===== config.mk =====
export PLATFORM = asap7
export DESIGN_NAME = icache_param
export DESIGN_NICKNAME = d
export VERILOG_FILES = /design/src/rtl/icache_param.sv
export SDC_FILE = /design/constraint.sdc
export NUM_CORES = 1
export LEC_CHECK = 0
export BUFFER_PORTS_ARGS = -buffer_cell BUFx2_ASAP7_75t_R
export CELL_PAD_IN_SITES_DETAIL_PLACEMENT = 1
export CELL_PAD_IN_SITES_GLOBAL_PLACEMENT = 1
export CORE_AREA = 1 1 68.1 41.5
export CORNER = TC
export DETAILED_ROUTE_END_ITERATION = 10
export DIE_AREA = 0 0 69.1 42.5
export PLACE_DENSITY = 0.7
export SLEW_MARGIN = 20
export SYNTH_ARGS = -nofsm -noshare
export SYNTH_HDL_FRONTEND = slang
export SYNTH_SLANG_ARGS = --single-unit

===== constraint.sdc =====
# times in ps, capacitances in fF
create_clock -name CLK -period 710 [get_ports CLK]
set_input_delay 71 -clock CLK [delete_from_list [all_inputs] [get_ports CLK]]
set_output_delay 71 -clock CLK [all_outputs]
set_load 2 [all_outputs]

===== src/rtl/icache_param.sv =====
// icache_param: direct-mapped instruction cache with parameterised geometry.
//
// Ports:
//   CLK, RST             rising-edge clock, asynchronous active-high reset
//   imemREN, imemaddr    datapath fetch request and byte address (bits [1:0] ignored)
//   halt                 datapath halted; no new fills start
//   iflush               invalidate every line (aborts an in-progress fill)
//   ihit, imemload       fetched word valid this cycle, and the word itself
//   iREN, iaddr          memory read request and word-aligned address
//   iload, iwait         memory read data, memory busy
//   hit_count            saturating count of cycles with ihit=1
//   miss_count           saturating count of fills started
module icache_param #(
    parameter int unsigned SETS        = 16,
    parameter int unsigned BLOCK_WORDS = 2
) (
    input  logic        CLK,
    input  logic        RST,
    input  logic        imemREN,
    input  logic [31:0] imemaddr,
    input  logic        halt,
    input  logic        iflush,
    output logic        ihit,
    output logic [31:0] imemload,
    output logic        iREN,
    output logic [31:0] iaddr,
    input  logic [31:0] iload,
    input  logic        iwait,
    output logic [31:0] hit_count,
    output logic [31:0] miss_count
);

    localparam int unsigned OFF_W = $clog2(BLOCK_WORDS);
    localparam int unsigned CNT_W = (OFF_W > 0) ? OFF_W : 1;
    localparam int unsigned IDX_W = $clog2(SETS);
    localparam int unsigned TAG_W = 30 - OFF_W - IDX_W;

    localparam logic [CNT_W-1:0] CntLast = CNT_W'(BLOCK_WORDS - 1);

    typedef enum logic [0:0] {
        StIdle,
        StFill
    } state_e;

    state_e             state_q, state_d;
    logic [CNT_W-1:0]   cnt_q, cnt_d;
    logic [TAG_W-1:0]   miss_tag_q, miss_tag_d;
    logic [IDX_W-1:0]   miss_idx_q, miss_idx_d;
    logic [SETS-1:0]    valid_q, valid_d;
    logic [31:0]        hit_count_q, hit_count_d;
    logic [31:0]        miss_count_q, miss_count_d;

    // Tag and data arrays carry no reset; valid_q alone decides whether a line is usable.
    logic [TAG_W-1:0]            tag_q  [SETS];
    logic [BLOCK_WORDS*32-1:0]   data_q [SETS];

    logic [CNT_W-1:0]          req_off;
    logic [IDX_W-1:0]          req_idx;
    logic [TAG_W-1:0]          req_tag;
    logic [BLOCK_WORDS*32-1:0] hit_line;
    logic [31:0]               fill_base;
    logic                      fill_we;
    logic                      line_done;
    logic                      unused_addr_lsb;

    assign unused_addr_lsb = ^imemaddr[1:0];

    // Address split on the word address: offset | index | tag, low to high.
    always_comb begin
        req_off = (OFF_W == 0) ? '0 : CNT_W'(imemaddr[31:2]);
        req_idx = IDX_W'(imemaddr[31:2] >> OFF_W);
        req_tag = TAG_W'(imemaddr[31:2] >> (OFF_W + IDX_W));
    end

    // Hit path is purely combinational; a same-cycle flush suppresses it.
    always_comb begin
        hit_line = data_q[req_idx];
        ihit     = (state_q == StIdle) && imemREN && !iflush && valid_q[req_idx]
                   && (tag_q[req_idx] == req_tag);
        imemload = ihit ? hit_line[32*req_off +: 32] : '0;
    end

    assign fill_base = 32'({miss_tag_q, miss_idx_q}) << (OFF_W + 2);

    always_comb begin
        state_d      = state_q;
        cnt_d        = cnt_q;
        miss_tag_d   = miss_tag_q;
        miss_idx_d   = miss_idx_q;
        valid_d      = valid_q;
        hit_count_d  = hit_count_q;
        miss_count_d = miss_count_q;
        fill_we      = 1'b0;
        line_done    = 1'b0;
        iREN         = 1'b0;
        iaddr        = '0;

        if (ihit && (hit_count_q != '1)) begin
            hit_count_d = hit_count_q + 32'd1;
        end

        case (state_q)
            StIdle: begin
                if (iflush) begin
                    valid_d = '0;
                end else if (imemREN && !ihit && !halt) begin
                    state_d    = StFill;
                    cnt_d      = '0;
                    miss_tag_d = req_tag;
                    miss_idx_d = req_idx;
                    if (miss_count_q != '1) begin
                        miss_count_d = miss_count_q + 32'd1;
                    end
                end
            end
            StFill: begin
                iREN  = 1'b1;
                iaddr = fill_base | (32'(cnt_q) << 2);
                if (iflush) begin
                    // Abort: the partially written line was never marked valid.
                    valid_d = '0;
                    state_d = StIdle;
                    cnt_d   = '0;
                end else if (!iwait) begin
                    fill_we = 1'b1;
                    if (cnt_q == CntLast) begin
                        line_done           = 1'b1;
                        valid_d[miss_idx_q] = 1'b1;
                        state_d             = StIdle;
                        cnt_d               = '0;
                    end else begin
                        cnt_d = cnt_q + 1'b1;
                    end
                end
            end
            default: begin
                state_d = StIdle;
            end
        endcase
    end

    always_ff @(posedge CLK or posedge RST) begin
        if (RST) begin
            state_q      <= StIdle;
            cnt_q        <= '0;
            miss_tag_q   <= '0;
            miss_idx_q   <= '0;
            valid_q      <= '0;
            hit_count_q  <= '0;
            miss_count_q <= '0;
        end else begin
            state_q      <= state_d;
            cnt_q        <= cnt_d;
            miss_tag_q   <= miss_tag_d;
            miss_idx_q   <= miss_idx_d;
            valid_q      <= valid_d;
            hit_count_q  <= hit_count_d;
            miss_count_q <= miss_count_d;
        end
    end

    always_ff @(posedge CLK) begin
        if (fill_we) begin
            data_q[miss_idx_q][32*cnt_q +: 32] <= iload;
        end
        if (line_done) begin
            tag_q[miss_idx_q] <= miss_tag_q;
        end
    end

    assign hit_count  = hit_count_q;
    assign miss_count = miss_count_q;

endmodule


* Word-level counts from Yosys, hierarchy flattened
Memories as Yosys holds them, arrays and structs flattened.
Cells that the tools add are included.
** Storage, ports and cells
- Word-level logic and storage cells :: 81
- Bits in writable memories :: 1424
- Bits in registers :: 111
- Bits in latches :: 0
- Memories kept :: 2
- Memory bits (read-only) :: 0
** Operators by class
- Multiply operators :: 0
- Divide/modulo/power cells :: 0
- Order comparisons :: 3
- Add/sub/neg operators :: 4
- Multiplexer cells :: 35
- Reduce and logical (&&, ||, !) cells :: 15
- Bitwise gates (word level) :: 4
- Equality and inequality tests :: 8
- Shift-type cells :: 3
** Memories
- data_q :: words 16, width 64, rd ports 1, clocked after Yosys merged registers in 0, write ports 1, RTL line 55 : logic [BLOCK_WORDS*32-1:0] data_q [SETS];
- tag_q :: words 16, width 25, rd ports 1, clocked after Yosys merged registers in 0, write ports 1, RTL line 54 : logic [TAG_W-1:0] tag_q [SETS];
** Operators by type and width (number)
- adder 32 x 1 -> 32 bit (second input constant) :: 2
- two-way mux 16 bit :: 4
- two-way mux 32 bit :: 2
- two-way mux 64 bit :: 1
- != test 32 bit (second input constant) :: 2
- variable shift 32 x 34 -> 64 bit (first input constant) :: 1
- variable part select 32 x 34 -> 64 bit :: 1
- variable part select 64 x 7 -> 32 bit :: 1
- negation 6 -> 34 bit :: 1
- bitwise OR 32 x 3 -> 32 bit :: 1
- case mux 16 bit (2 select lines) :: 1
- == test 25 bit :: 1
- two-way mux 1 bit :: 23
- bitwise OR 16 bit :: 1
- less-than comparator 4 x 5 -> 1 bit (second input constant) :: 2
- AND reduction 3 bit :: 3
- logical AND 1 bit :: 8
- binary-select mux 1 bit (select 4 bit) :: 1
- demux 1 bit (select 4 bit) :: 1
- greater-or-equal comparator 4 x 1 -> 1 bit (second input constant) :: 1
- != test 2 bit (second input constant) :: 2
- case mux 1 bit (2 select lines) :: 2
- AND reduction 4 bit :: 1
- zero test 1 bit :: 3
- other kinds (5) :: 6

* Logic depth before layout (Yosys ltp)
Gate-level depths: netlist of run 1.
- Depth after elaboration :: 11
- Depth in mapped cells :: 15

* Worst setup path before layout of run 1
Ideal clock, no wire load.
- Path kind :: input port to output port
- From :: in imemaddr[4]
- To :: out imemload[10]
- Data required time :: 639.0 ps
- Slack :: 169.3 ps
- Stages :: 13
- Path buffers :: 5
- Arrival time :: 469.7 ps
- Cell sequence :: BUFx3 -> BUFx3 -> NOR2x1 -> BUFx3 -> AO22x1 -> OR4x1 -> AND3x1 -> OR4x1 -> NOR3x1 -> AND4x1 -> BUFx3 -> BUFx3 -> AND3x1
** Between the ends
- Longest elaborated chain between the ends :: 5
** Ends and longest elaborated chain
- start, declared :: RTL line 20 : input logic [31:0] imemaddr,
- parallel branches: the longest is 4 deep, another holds memory read (16 x 64 bit)
- two-way mux 32 bit * :: RTL line 80 : imemload = ihit ? hit_line[32*req_off +: 32] : '0;
- end, declared :: RTL line 24 : output logic [31:0] imemload,
Mark *: on every way between the ends. The select of a mux whose other input is x is not followed.

* Worst setup path after layout of run 1
- From :: in imemaddr[3]
- To :: out imemload[9]
Same word-level chain as after synthesis.

==> impl_results.md, run 1 <==
* Post-detail-place hpwl at around 18000 microns
* CP max stage cell: BUFx24
* Cell Area, Synth at roughly 1100 sq um
* Drt first pass iters at 4
* Tmin final at 702 ps
* CTS H-tree depth at 3
* Final number of hold-violating endpoints at 0
* # IOs at 200
* Worst R2R Path Depth at 14
* Fillers at 15886
* Routed WL at 29700 microns
* Design area at about 1100 sq um
* Layout Nets at 8463
* FMAX at between 1 and 1.5 GHz
* Fin crit share at between 90% and 100%
* Residual DRC at 0
* MaxCap Viol Count at 0
* Max VDD drop at approximately 2800 uV
* Instance area at placement at 1070 sq um
* Synth area leaders: DFFHQNx1 (39%), NAND2x1 (8.1%), AO21x1 (7.5%)
* Global route total overflow at 0
* Core area at 2700 sq um
* WL per Instance at between 3 and 4 microns
* Std cell rows at 149
* Unrepaired setup endpoints after global routing: true
* Overall power at 6.51 mW
* Fin. max-slew vios at 23
* Port Buffers at 195
* Vias at 77266
* P&R area growth vs syn at 4.82%
* Clock sink total at ~1500
* Final Core Density at 41.8%
* Clk Latency, worst-skew pair at 106 ps
* Leading cell types in the layout, fill and taps excluded: DFFHQNx1 (1424), NAND2x1 (1000), AO21x1 (924)
* WS Path Type: in2out
* Global Route Usage Sum at between 10% and 20%
* CTS buffer count at 80
* Worst path required time at 639 ps
* Flop-to-flop setup slack at 118 ps
* Gp weighted congestion at 0.568
* Hold path cells at 4
* Largest net degree at the start of global routing at 244
* Worst Hold Class: in2reg
* Synth warn at 1
* CTS tree: done
* N_diodes at 0
* Reg2reg start: tag_q[3][17]
* Outcome: complete, but fails checks
* # setup viols final at 0
* CP Data Arrival Time at 631 ps
* Crit start category: input port
* Placed cells at 8687
* Ratio of cells with drive above 1 in the final layout at 27.2%
* Global-route wire length before repair at 42600 microns
* Crit-path max FO at ~120
* Die ar. at 2940 sq um
* Post-synthesis sequential area ratio at 42.5%
* Clk slew on worst S/H paths at 17 ps
* Cells after Synth at between 8000 and 9000
* Slew HR at -6.51%
* Average via count per standard cell at 8.67
* Min-Delay Startpoint: imemaddr[15]
* Crit-path cells: BUFx8 -> BUFx10 -> BUFx6f -> BUFx24 -> BUFx24 -> BUFx24 -> OA211x2 -> OR3x1 -> AND3x1 -> OR3x1 -> AND3x1 -> BUFx2
* Measured slew at the worst slew-check pin at 341 ps
* Most common cell after layout, fill and taps aside: DFFHQNx1
* Yosys top cell area share at 38.6%
* Die Y-Extent at between 40 and 50 microns
* Failing checks: slew limit
* Critical Path End Type: primary output
* Synth Register Bits at between 1500 and 2000
* Die Width at 69.1 microns
* Clock Skew at 13.2 ps
* Post-Layout Cell Count at 8908
* DRT iter0 DRCs at about 1600
* Hold Path Sink: miss_tag_q[8]
* Worst R2R End: miss_tag_q[17]
* CTS Buffer Depth at 3
* LEAKAGE at between 1000 and 1500 nW
* Power per cell area at 5770 nW/um^2
* Initial Util at 39.9%
* Vias in the first global route at between 60000 and 70000
* Leading area contributor after synthesis: DFFHQNx1
* Crit path largest cell delay at roughly 71 ps
* Yosys cell types at 43
* Root Buffer: BUFx16f
* Avg Cell Area, Syn at between 0.1 and 0.15 sq um
* Routed Antenna Nets at 0
* CP dominant cell by count: BUFx24
## cells by family after synthesis
logic type             share of synthesized area (%)
flip-flops                                      42.5
XOR/XNOR                                        1.01
AO/OA/AOI/OAI                                   23.4
AND/OR/NAND/NOR                                 24.9
other                                        0.00813
buffers and inverters                           8.22
## metal layers
metal  GRT usage (%)  vias to the layer above  wire length [microns]
M1                 -                    27888                      -
M2              30.2                    44781                  12600
M3              23.0                     4187                  13700
M4              2.56                      408                   2900
M5              1.26                        2                    463
M6                 0                        0                      0
M7                 0                        -                      0
## synthesized netlist by cell type
library cell  instances
AND2x2              539
INVx2                 1
NOR2x1              653
BUFx12f               1
OA33x2               20
DFFASRHQNx1         111
BUFx6f                4
AO31x2                1
DFFHQNx1           1424
AO21x1              924
AO221x1               1
BUFx2               744
INVx1               714
OA31x2                2
XNOR2x2              57
AO32x1                3
TIELOx1               1
AO22x1               20
BUFx3                22
AOI22x1              10
OA211x2             653
BUFx4f                2
OR3x1               349
OA22x2                1
OR4x1                37
NOR3x1               12
OA21x2              394
NAND3x1              11
AND4x1               32
AO211x2               6
OR2x2                27
AO33x2                4
AND5x1               11
NAND2x1            1000
XNOR2x1               8
OR5x1                19
AND3x1              328
OAI21x1              80
AOI21x1             291
AOI211x1              6
XOR2x2                2
TIEHIx1               1
AOI221x1              1
## layout make-up
type / instances / area [sq um] / area share, %
clock buffers: 127 / 43.5 / 3.86
clock inverters: 21 / 3.30 / 0.292
inverters: 715 / 31.5 / 2.79
multi-input cells: 5502 / 530 / 47.0
flip-flops and latches: 1535 / 457 / 40.5
well taps: 449 / 13.1 / 1.16
tie cells: 113 / 4.94 / 0.438
repair buffers: 446 / 44.2 / 3.91
## per-stage QoR
stage	TNS, ps	setup slack, ps	hold slack (ps)
after floorplan	0	169	50.0
after global placement	0	37.9	51.3
after detailed placement	0	32.6	52.2
after CTS	0	12.1	0.119
after global routing	-8.42	-4.29	13.1
final	0	8.05	23.8
## worst max path at each step
stage / startpoint / to
after floorplan: imemaddr[4] / imemload[10]
after global placement: imemaddr[3] / imemload[0]
after detailed placement: imemaddr[3] / imemload[0]
after CTS: tag_q[3][17] / imemload[0]
after global routing: imemaddr[3] / imemload[0]
final: imemaddr[3] / imemload[9]
## registers in the layout, summed over array words and instances, names as in the netlist
register / flops
data_q: 1024
tag_q: 400
hit_count: 32
miss_count: 32
miss_tag_q: 25
valid_q: 16
miss_idx_q: 4
cnt_q: 1
state_q: 1
## worst max-delay path: cells and delay by family
family,cells,cell delay [ps]
AOI/OAI and AO/OA,1,44
buffers and inverters,7,301
and+or+nand+nor,4,107
## where the power goes
group          total (mW)  switching (mW)  internal [mW]
Sequential           3.15           0.246           2.90
Combinational        1.01           0.482          0.530
Clock                2.34           0.959           1.38
## timing repair
item | CTS | global route
setup endpoints to repair | 0 | 10
hold endpoints to repair | 68 | 0
hold buffers | 61 | 0
setup buffers | 0 | 0
resized for setup | 0 | 1
Power figures use the tool's default switching activity.
==> inputs of run 2 (changes only) <==
--- a/config.mk
+++ b/config.mk
@@ -8,11 +8,11 @@
 export BUFFER_PORTS_ARGS = -buffer_cell BUFx2_ASAP7_75t_R
 export CELL_PAD_IN_SITES_DETAIL_PLACEMENT = 1
 export CELL_PAD_IN_SITES_GLOBAL_PLACEMENT = 1
-export CORE_AREA = 1 1 68.1 41.5
+export CORE_AREA = 1 1 64.3 39.2
 export CORNER = TC
 export DETAILED_ROUTE_END_ITERATION = 10
-export DIE_AREA = 0 0 69.1 42.5
-export PLACE_DENSITY = 0.7
+export DIE_AREA = 0 0 65.3 40.2
+export PLACE_DENSITY = 0.77
 export SLEW_MARGIN = 20
 export SYNTH_ARGS = -nofsm -noshare
 export SYNTH_HDL_FRONTEND = slang
==> impl_results.md, run 2 (synthesis results as in run 1) <==
* Outcome: finished, final reports clean
* Max VDD drop at between 3000 and 4000 uV
* Die ar. at 2630 sq um
* Layout Nets at around 8400
* Vias at 77082
* CTS Buffer Depth at 3
* Clock Skew at ~16 ps
* Std cell rows at 141
* Instance area at placement at 1070 sq um
* Hold Path Sink: miss_tag_q[20]
* Max reg flops at 1024
* MaxCap Viol Count at 0
* Worst Hold Class: in2reg
* Post-detail-place hpwl at 17400 microns
* LEAKAGE at ~1000 nW
* FMAX at 1.42 GHz
* Routed Antenna Nets at 0
* Post-Layout Cell Count at 8856
* Most common cell after layout, fill and taps aside: DFFHQNx1
* Average via count per standard cell at 8.70
* Die Y-Extent at 40.2 microns
* Fillers at between 10000 and 15000
* Placed cells at 8648
* Tmin final at roughly 700 ps
* Power per cell area at 5760 nW/um^2
* Port Buffers at 195
* Fin crit share at 98.9%
* Root Buffer: BUFx16f
* Global route total overflow at 0
* CTS H-tree depth at 3
* Flop-to-flop setup slack at 120 ps
* Residual DRC at 0
* Clk slew on worst S/H paths at approximately 18 ps
* Crit-path max FO at 39
* Gp weighted congestion at 0.568
* Largest net degree at the start of global routing at about 150
* WS Path Type: in2out
* Initial Util at between 40% and 50%
* Worst path required time at 639 ps
* Setup bufs post-CTS at 0
* Critical Path End Type: primary output
* WL per Instance at ~3.3 microns
* Core area at 2410 sq um
* Measured slew at the worst slew-check pin at 282 ps
* # IOs at 200
* Routed WL at 28900 microns
* Design area at ~1100 sq um
* Drt first pass iters at 7
* Global Route Usage Sum at 12.7%
* Die Width at roughly 65 microns
* Vias in the first global route at ~69000
* P&R area growth vs syn at 4.40%
* # setup viols final at 0
* N_diodes at 0
* CP Data Arrival Time at 631 ps
* Ratio of cells with drive above 1 in the final layout at between 20% and 30%
* Hold path cells at 3
* Final number of hold-violating endpoints at 0
* CTS buffer count at 79
* DRT iter0 DRCs at 1866
* Fin. max-slew vios at 0
* CTS tree: done
* Leading cell types in the layout, fill and taps excluded: DFFHQNx1 (1424), NAND2x1 (1000), AO21x1 (924)
* Clk Latency, worst-skew pair at about 110 ps
* Crit start category: input port
* Largest Register: data_q
* Worst R2R Path Depth at 11
* Largest registers: data_q x1024, tag_q x400
* Final Core Density at 46.7%
* Hold slack at approximately 22 ps
* Worst R2R End: miss_tag_q[22]
* Min-Delay Startpoint: imemaddr[27]
* Slew HR at a little under an eighth
* Reg2reg start: tag_q[3][17]
* Clock sink total at 1535
* Global-route wire length before repair at 41700 microns
-- run 2: worst max-delay path by stage --
stage | endpoint | start | depth (start not counted) | slack, ps
finish | imemload[14] | imemaddr[5] | 14 | 8
global route | imemload[22] | imemaddr[4] | 12 | -9
CTS | imemload[14] | imemaddr[4] | 11 | 17
detailed placement | miss_tag_q[17] | imemaddr[5] | 13 | 17
global placement | miss_tag_q[11] | imemaddr[5] | 13 | 18
floorplan | imemload[10] | imemaddr[4] | 13 | 169
-- run 2: critical path, stage by stage --
cell and delay [ps]:
BUFx6f 24, CKINVDCx8 33, BUFx4f 40, OA211x2 33
OA33x2 33, AO21x1 33, AND4x1 36, AND5x1 37
AND5x1 47, AND4x1 42, BUFx6f 25, BUFx3 37
AND3x1 45, BUFx2 30
-- run 2: report_power, final --
part | switching [mW] | internal, mW
Clock | 0.942 | 1.38
Sequential | 0.244 | 2.90
Combinational | 0.480 | 0.524
-- run 2: area by class of cell --
| type | count | area (sq um) | area share [%] |
|---|---|---|---|
| multi-input combinational | 5502 | 531 | 47.2 |
| timing repair buffer | 422 | 40.6 | 3.61 |
| clock buffer | 123 | 43.3 | 3.85 |
| tie | 113 | 4.94 | 0.440 |
| clock inverter | 21 | 2.99 | 0.266 |
| tap | 425 | 12.4 | 1.10 |
| sequential | 1535 | 457 | 40.7 |
| inverter | 715 | 31.7 | 2.82 |
-- run 2: repair_timing --
action	CTS	global route
hold buffers	55	0
hold endpoints to repair	50	0
setup endpoints to repair	0	10
gates resized for setup	0	6
-- run 2: through the flow --
stage / power, mW / TNS [ps] / worst slack [ps]
after floorplan: 4.09 / 0 / 169
after global placement: 4.20 / 0 / 18.0
after detailed placement: 4.22 / 0 / 16.6
after CTS: 6.47 / 0 / 17.1
after global routing: 6.61 / -13.3 / -9.06
final: 6.47 / 0 / 8.04
-- run 2: layer usage --
metal	global-route usage, %	part of all wire [%]	wire length, microns
M2	32.2	40	11400
M3	25.6	47	13600
M4	2.90	12	3370
M5	1.35	1.5	445
M6	0	0	0
M7	0	0	0
==> inputs of run 3 (changes only) <==
--- a/config.mk
+++ b/config.mk
@@ -13,7 +13,7 @@
 export DETAILED_ROUTE_END_ITERATION = 10
 export DIE_AREA = 0 0 65.3 40.2
 export PLACE_DENSITY = 0.77
-export SLEW_MARGIN = 20
+export SETUP_SLACK_MARGIN = 20.0
 export SYNTH_ARGS = -nofsm -noshare
 export SYNTH_HDL_FRONTEND = slang
 export SYNTH_SLANG_ARGS = --single-unit
==> impl_results.md, run 3 (synthesis results as in run 1) <==
* Core area at 2410 sq um
* Overall power at 6.47 mW
* Residual DRC at 0
* CP top delay family: buffers and inverters
* Largest net degree at the start of global routing at 154
* Gp weighted congestion at 0.568
* Final number of hold-violating endpoints at 0
* Initial Util at 44.7%
* Clock Skew at ~18 ps
* Max reg flops at between 1000 and 1500
* CTS buffer count at 79
* Global-route wire length before repair at 41700 microns
* Outcome: complete, but fails checks
* Fin. max-slew vios at 50
* Crit path largest cell delay at 85 ps
* Worst Path Buf+Inv at 5
* Measured slew at the worst slew-check pin at between 300 and 400 ps
* Reg2reg start: tag_q[3][17]
* Port Buffers at between 150 and 200
* Worst setup slack after layout at 10.7 ps
* Layout Nets at 8432
* Root Buffer: BUFx16f
* Leading cell types in the layout, fill and taps excluded: DFFHQNx1 (1424), NAND2x1 (1000), AO21x1 (924)
* Post-detail-place hpwl at 17400 microns
* Clock sink total at 1535
* N_diodes at 0
* Crit start category: input port
* Instance area at placement at about 1100 sq um
* Die ar. at 2630 sq um
* Largest registers: data_q x1024, tag_q x400
* Most common cell after layout, fill and taps aside: DFFHQNx1
* CTS H-tree depth at 3
* MaxCap Viol Count at 0
* P&R area growth vs syn at 4.21%
* Tmin final at 699 ps
* Failing checks: slew limit
* DRT iter0 DRCs at between 2000 and 2500
* Hold Path Sink: miss_tag_q[20]
* Critical Path End Type: primary output
* Clk slew on worst S/H paths at 21 ps
* Worst Hold Class: in2reg
* Hold path cells at 3
* Power per cell area at approximately 5800 nW/um^2
* Global route total overflow at 0
* WS Path Type: in2out
* Worst path required time at 639 ps
* Global Route Usage Sum at 12.7%
* Unrepaired setup endpoints after global routing: true
* Crit-path max FO at 132
* Crit-path cells: BUFx8 -> BUFx3 -> BUFx6f -> BUFx10 -> OA211x2 -> OR3x1 -> AND3x1 -> OR3x1 -> AND3x1 -> BUFx2
* Worst slack at placement at 16.6 ps
* Std cell rows at 141
* Vias at 77339
* CP max stage cell: BUFx10
* # setup viols final at 0
* Die Width at 65.3 microns
* Ratio of cells with drive above 1 in the final layout at a little over a quarter
* CTS tree: done
* Design area at 1120 sq um
* Average via count per standard cell at ~8.7
* Drt first pass iters at 6
* Die Y-Extent at 40.2 microns
* Clk Latency, worst-skew pair at around 110 ps
* Routed WL at just under 30000 microns
* WL per Instance at 3.27 microns
* CTS Buffer Depth at 3
* Fin crit share at between 90% and 100%
* Min-Delay Startpoint: imemaddr[27]
* Worst R2R End: miss_tag_q[17]
* Max VDD drop at 3340 uV
* FMAX at 1.43 GHz
* Flop-to-flop setup slack at 118 ps
* LEAKAGE at 1050 nW
* Setup_tns at 0 ps
* Largest Register: data_q
* CP Data Arrival Time at approximately 630 ps
* Routed Antenna Nets at 0
* Worst R2R Path Depth at 11
* Slew HR at -9.71%
* Fillers at 14862
* Vias in the first global route at 69153
* # IOs at 200
[run 3: changes by cell type in the layout (fill, tap and decap cells not counted), sizes merged]
| cell | delta |
|---|---|
| CKINVDC | -1 |
| BUF | -7 |
| INV | +2 |
[run 3: worst register-to-register path: stages (launching register included)]
cell	delay (ps)
DFFHQNx1	60
NAND2x1	11
OA211x2	38
OA33x2	44
NAND3x1	29
AND4x1	36
AND5x1	37
AND5x1	48
AND4x1	42
BUFx6f	38
OR2x2	120
OA21x2	65
[run 3: cell type report]
type | instances | area, sq um | share of cell area (%)
Multi-Input combinational cell | 5502 | 531 | 47.3
Clock buffer | 123 | 43.3 | 3.86
Tie cell | 113 | 4.94 | 0.441
Timing Repair Buffer | 415 | 38.5 | 3.43
Tap cell | 425 | 12.4 | 1.10
Timing Repair inverter | 1 | 0.0875 | 0.00780
Sequential cell | 1535 | 457 | 40.8
Clock inverter | 21 | 2.99 | 0.266
Inverter | 715 | 31.5 | 2.81
[run 3: worst max path at each step]
stage                                end  slack, ps  cells past startpoint          from
after CTS                   imemload[14]         21                     12  tag_q[3][17]
final                        imemload[3]         11                     10   imemaddr[3]
after detailed placement  miss_tag_q[17]         17                     13   imemaddr[5]
after global placement    miss_tag_q[11]         18                     13   imemaddr[5]
after global routing        imemload[14]         18                     14   imemaddr[5]
after floorplan             imemload[10]        169                     13   imemaddr[4]
[run 3: what timing repair did]
action	4_1_cts	5_1_grt
hold endpoints to repair	50	0
hold buffers	55	0
setup buffers	0	0
resized for setup	0	15
setup endpoints to repair	0	26
[run 3: layer usage]
layer / routed length [microns] / GRT usage [%] / part of all wire (%)
M4: 3360 / 2.93 / 12
M2: 11400 / 32.2 / 40
M7: 0 / 0 / 0
M5: 450 / 1.35 / 1.6
M6: 1 / 0 / 0.0035
M3: 13600 / 25.5 / 47
[run 3: metrics by stage]
| step | hold WS, ps | utilization (%) | std cells |
|---|---|---|---|
| after floorplan | 50.0 | - | 8638 |
| final | 19.3 | 46.6 | 8850 |
| after CTS | 1.98 | 46.5 | 8847 |
| after detailed placement | 51.7 | 44.4 | 8648 |
| after global routing | 11.7 | 46.6 | 8850 |
| after global placement | 51.2 | 44.4 | 8648 |
[run 3: power by group]
group | switching, mW | total (mW) | internal (mW) | leakage, nW
registers | 0.245 | 3.15 | 2.90 | 331
clock network | 0.941 | 2.32 | 1.38 | 72.3
logic | 0.480 | 1.00 | 0.522 | 642
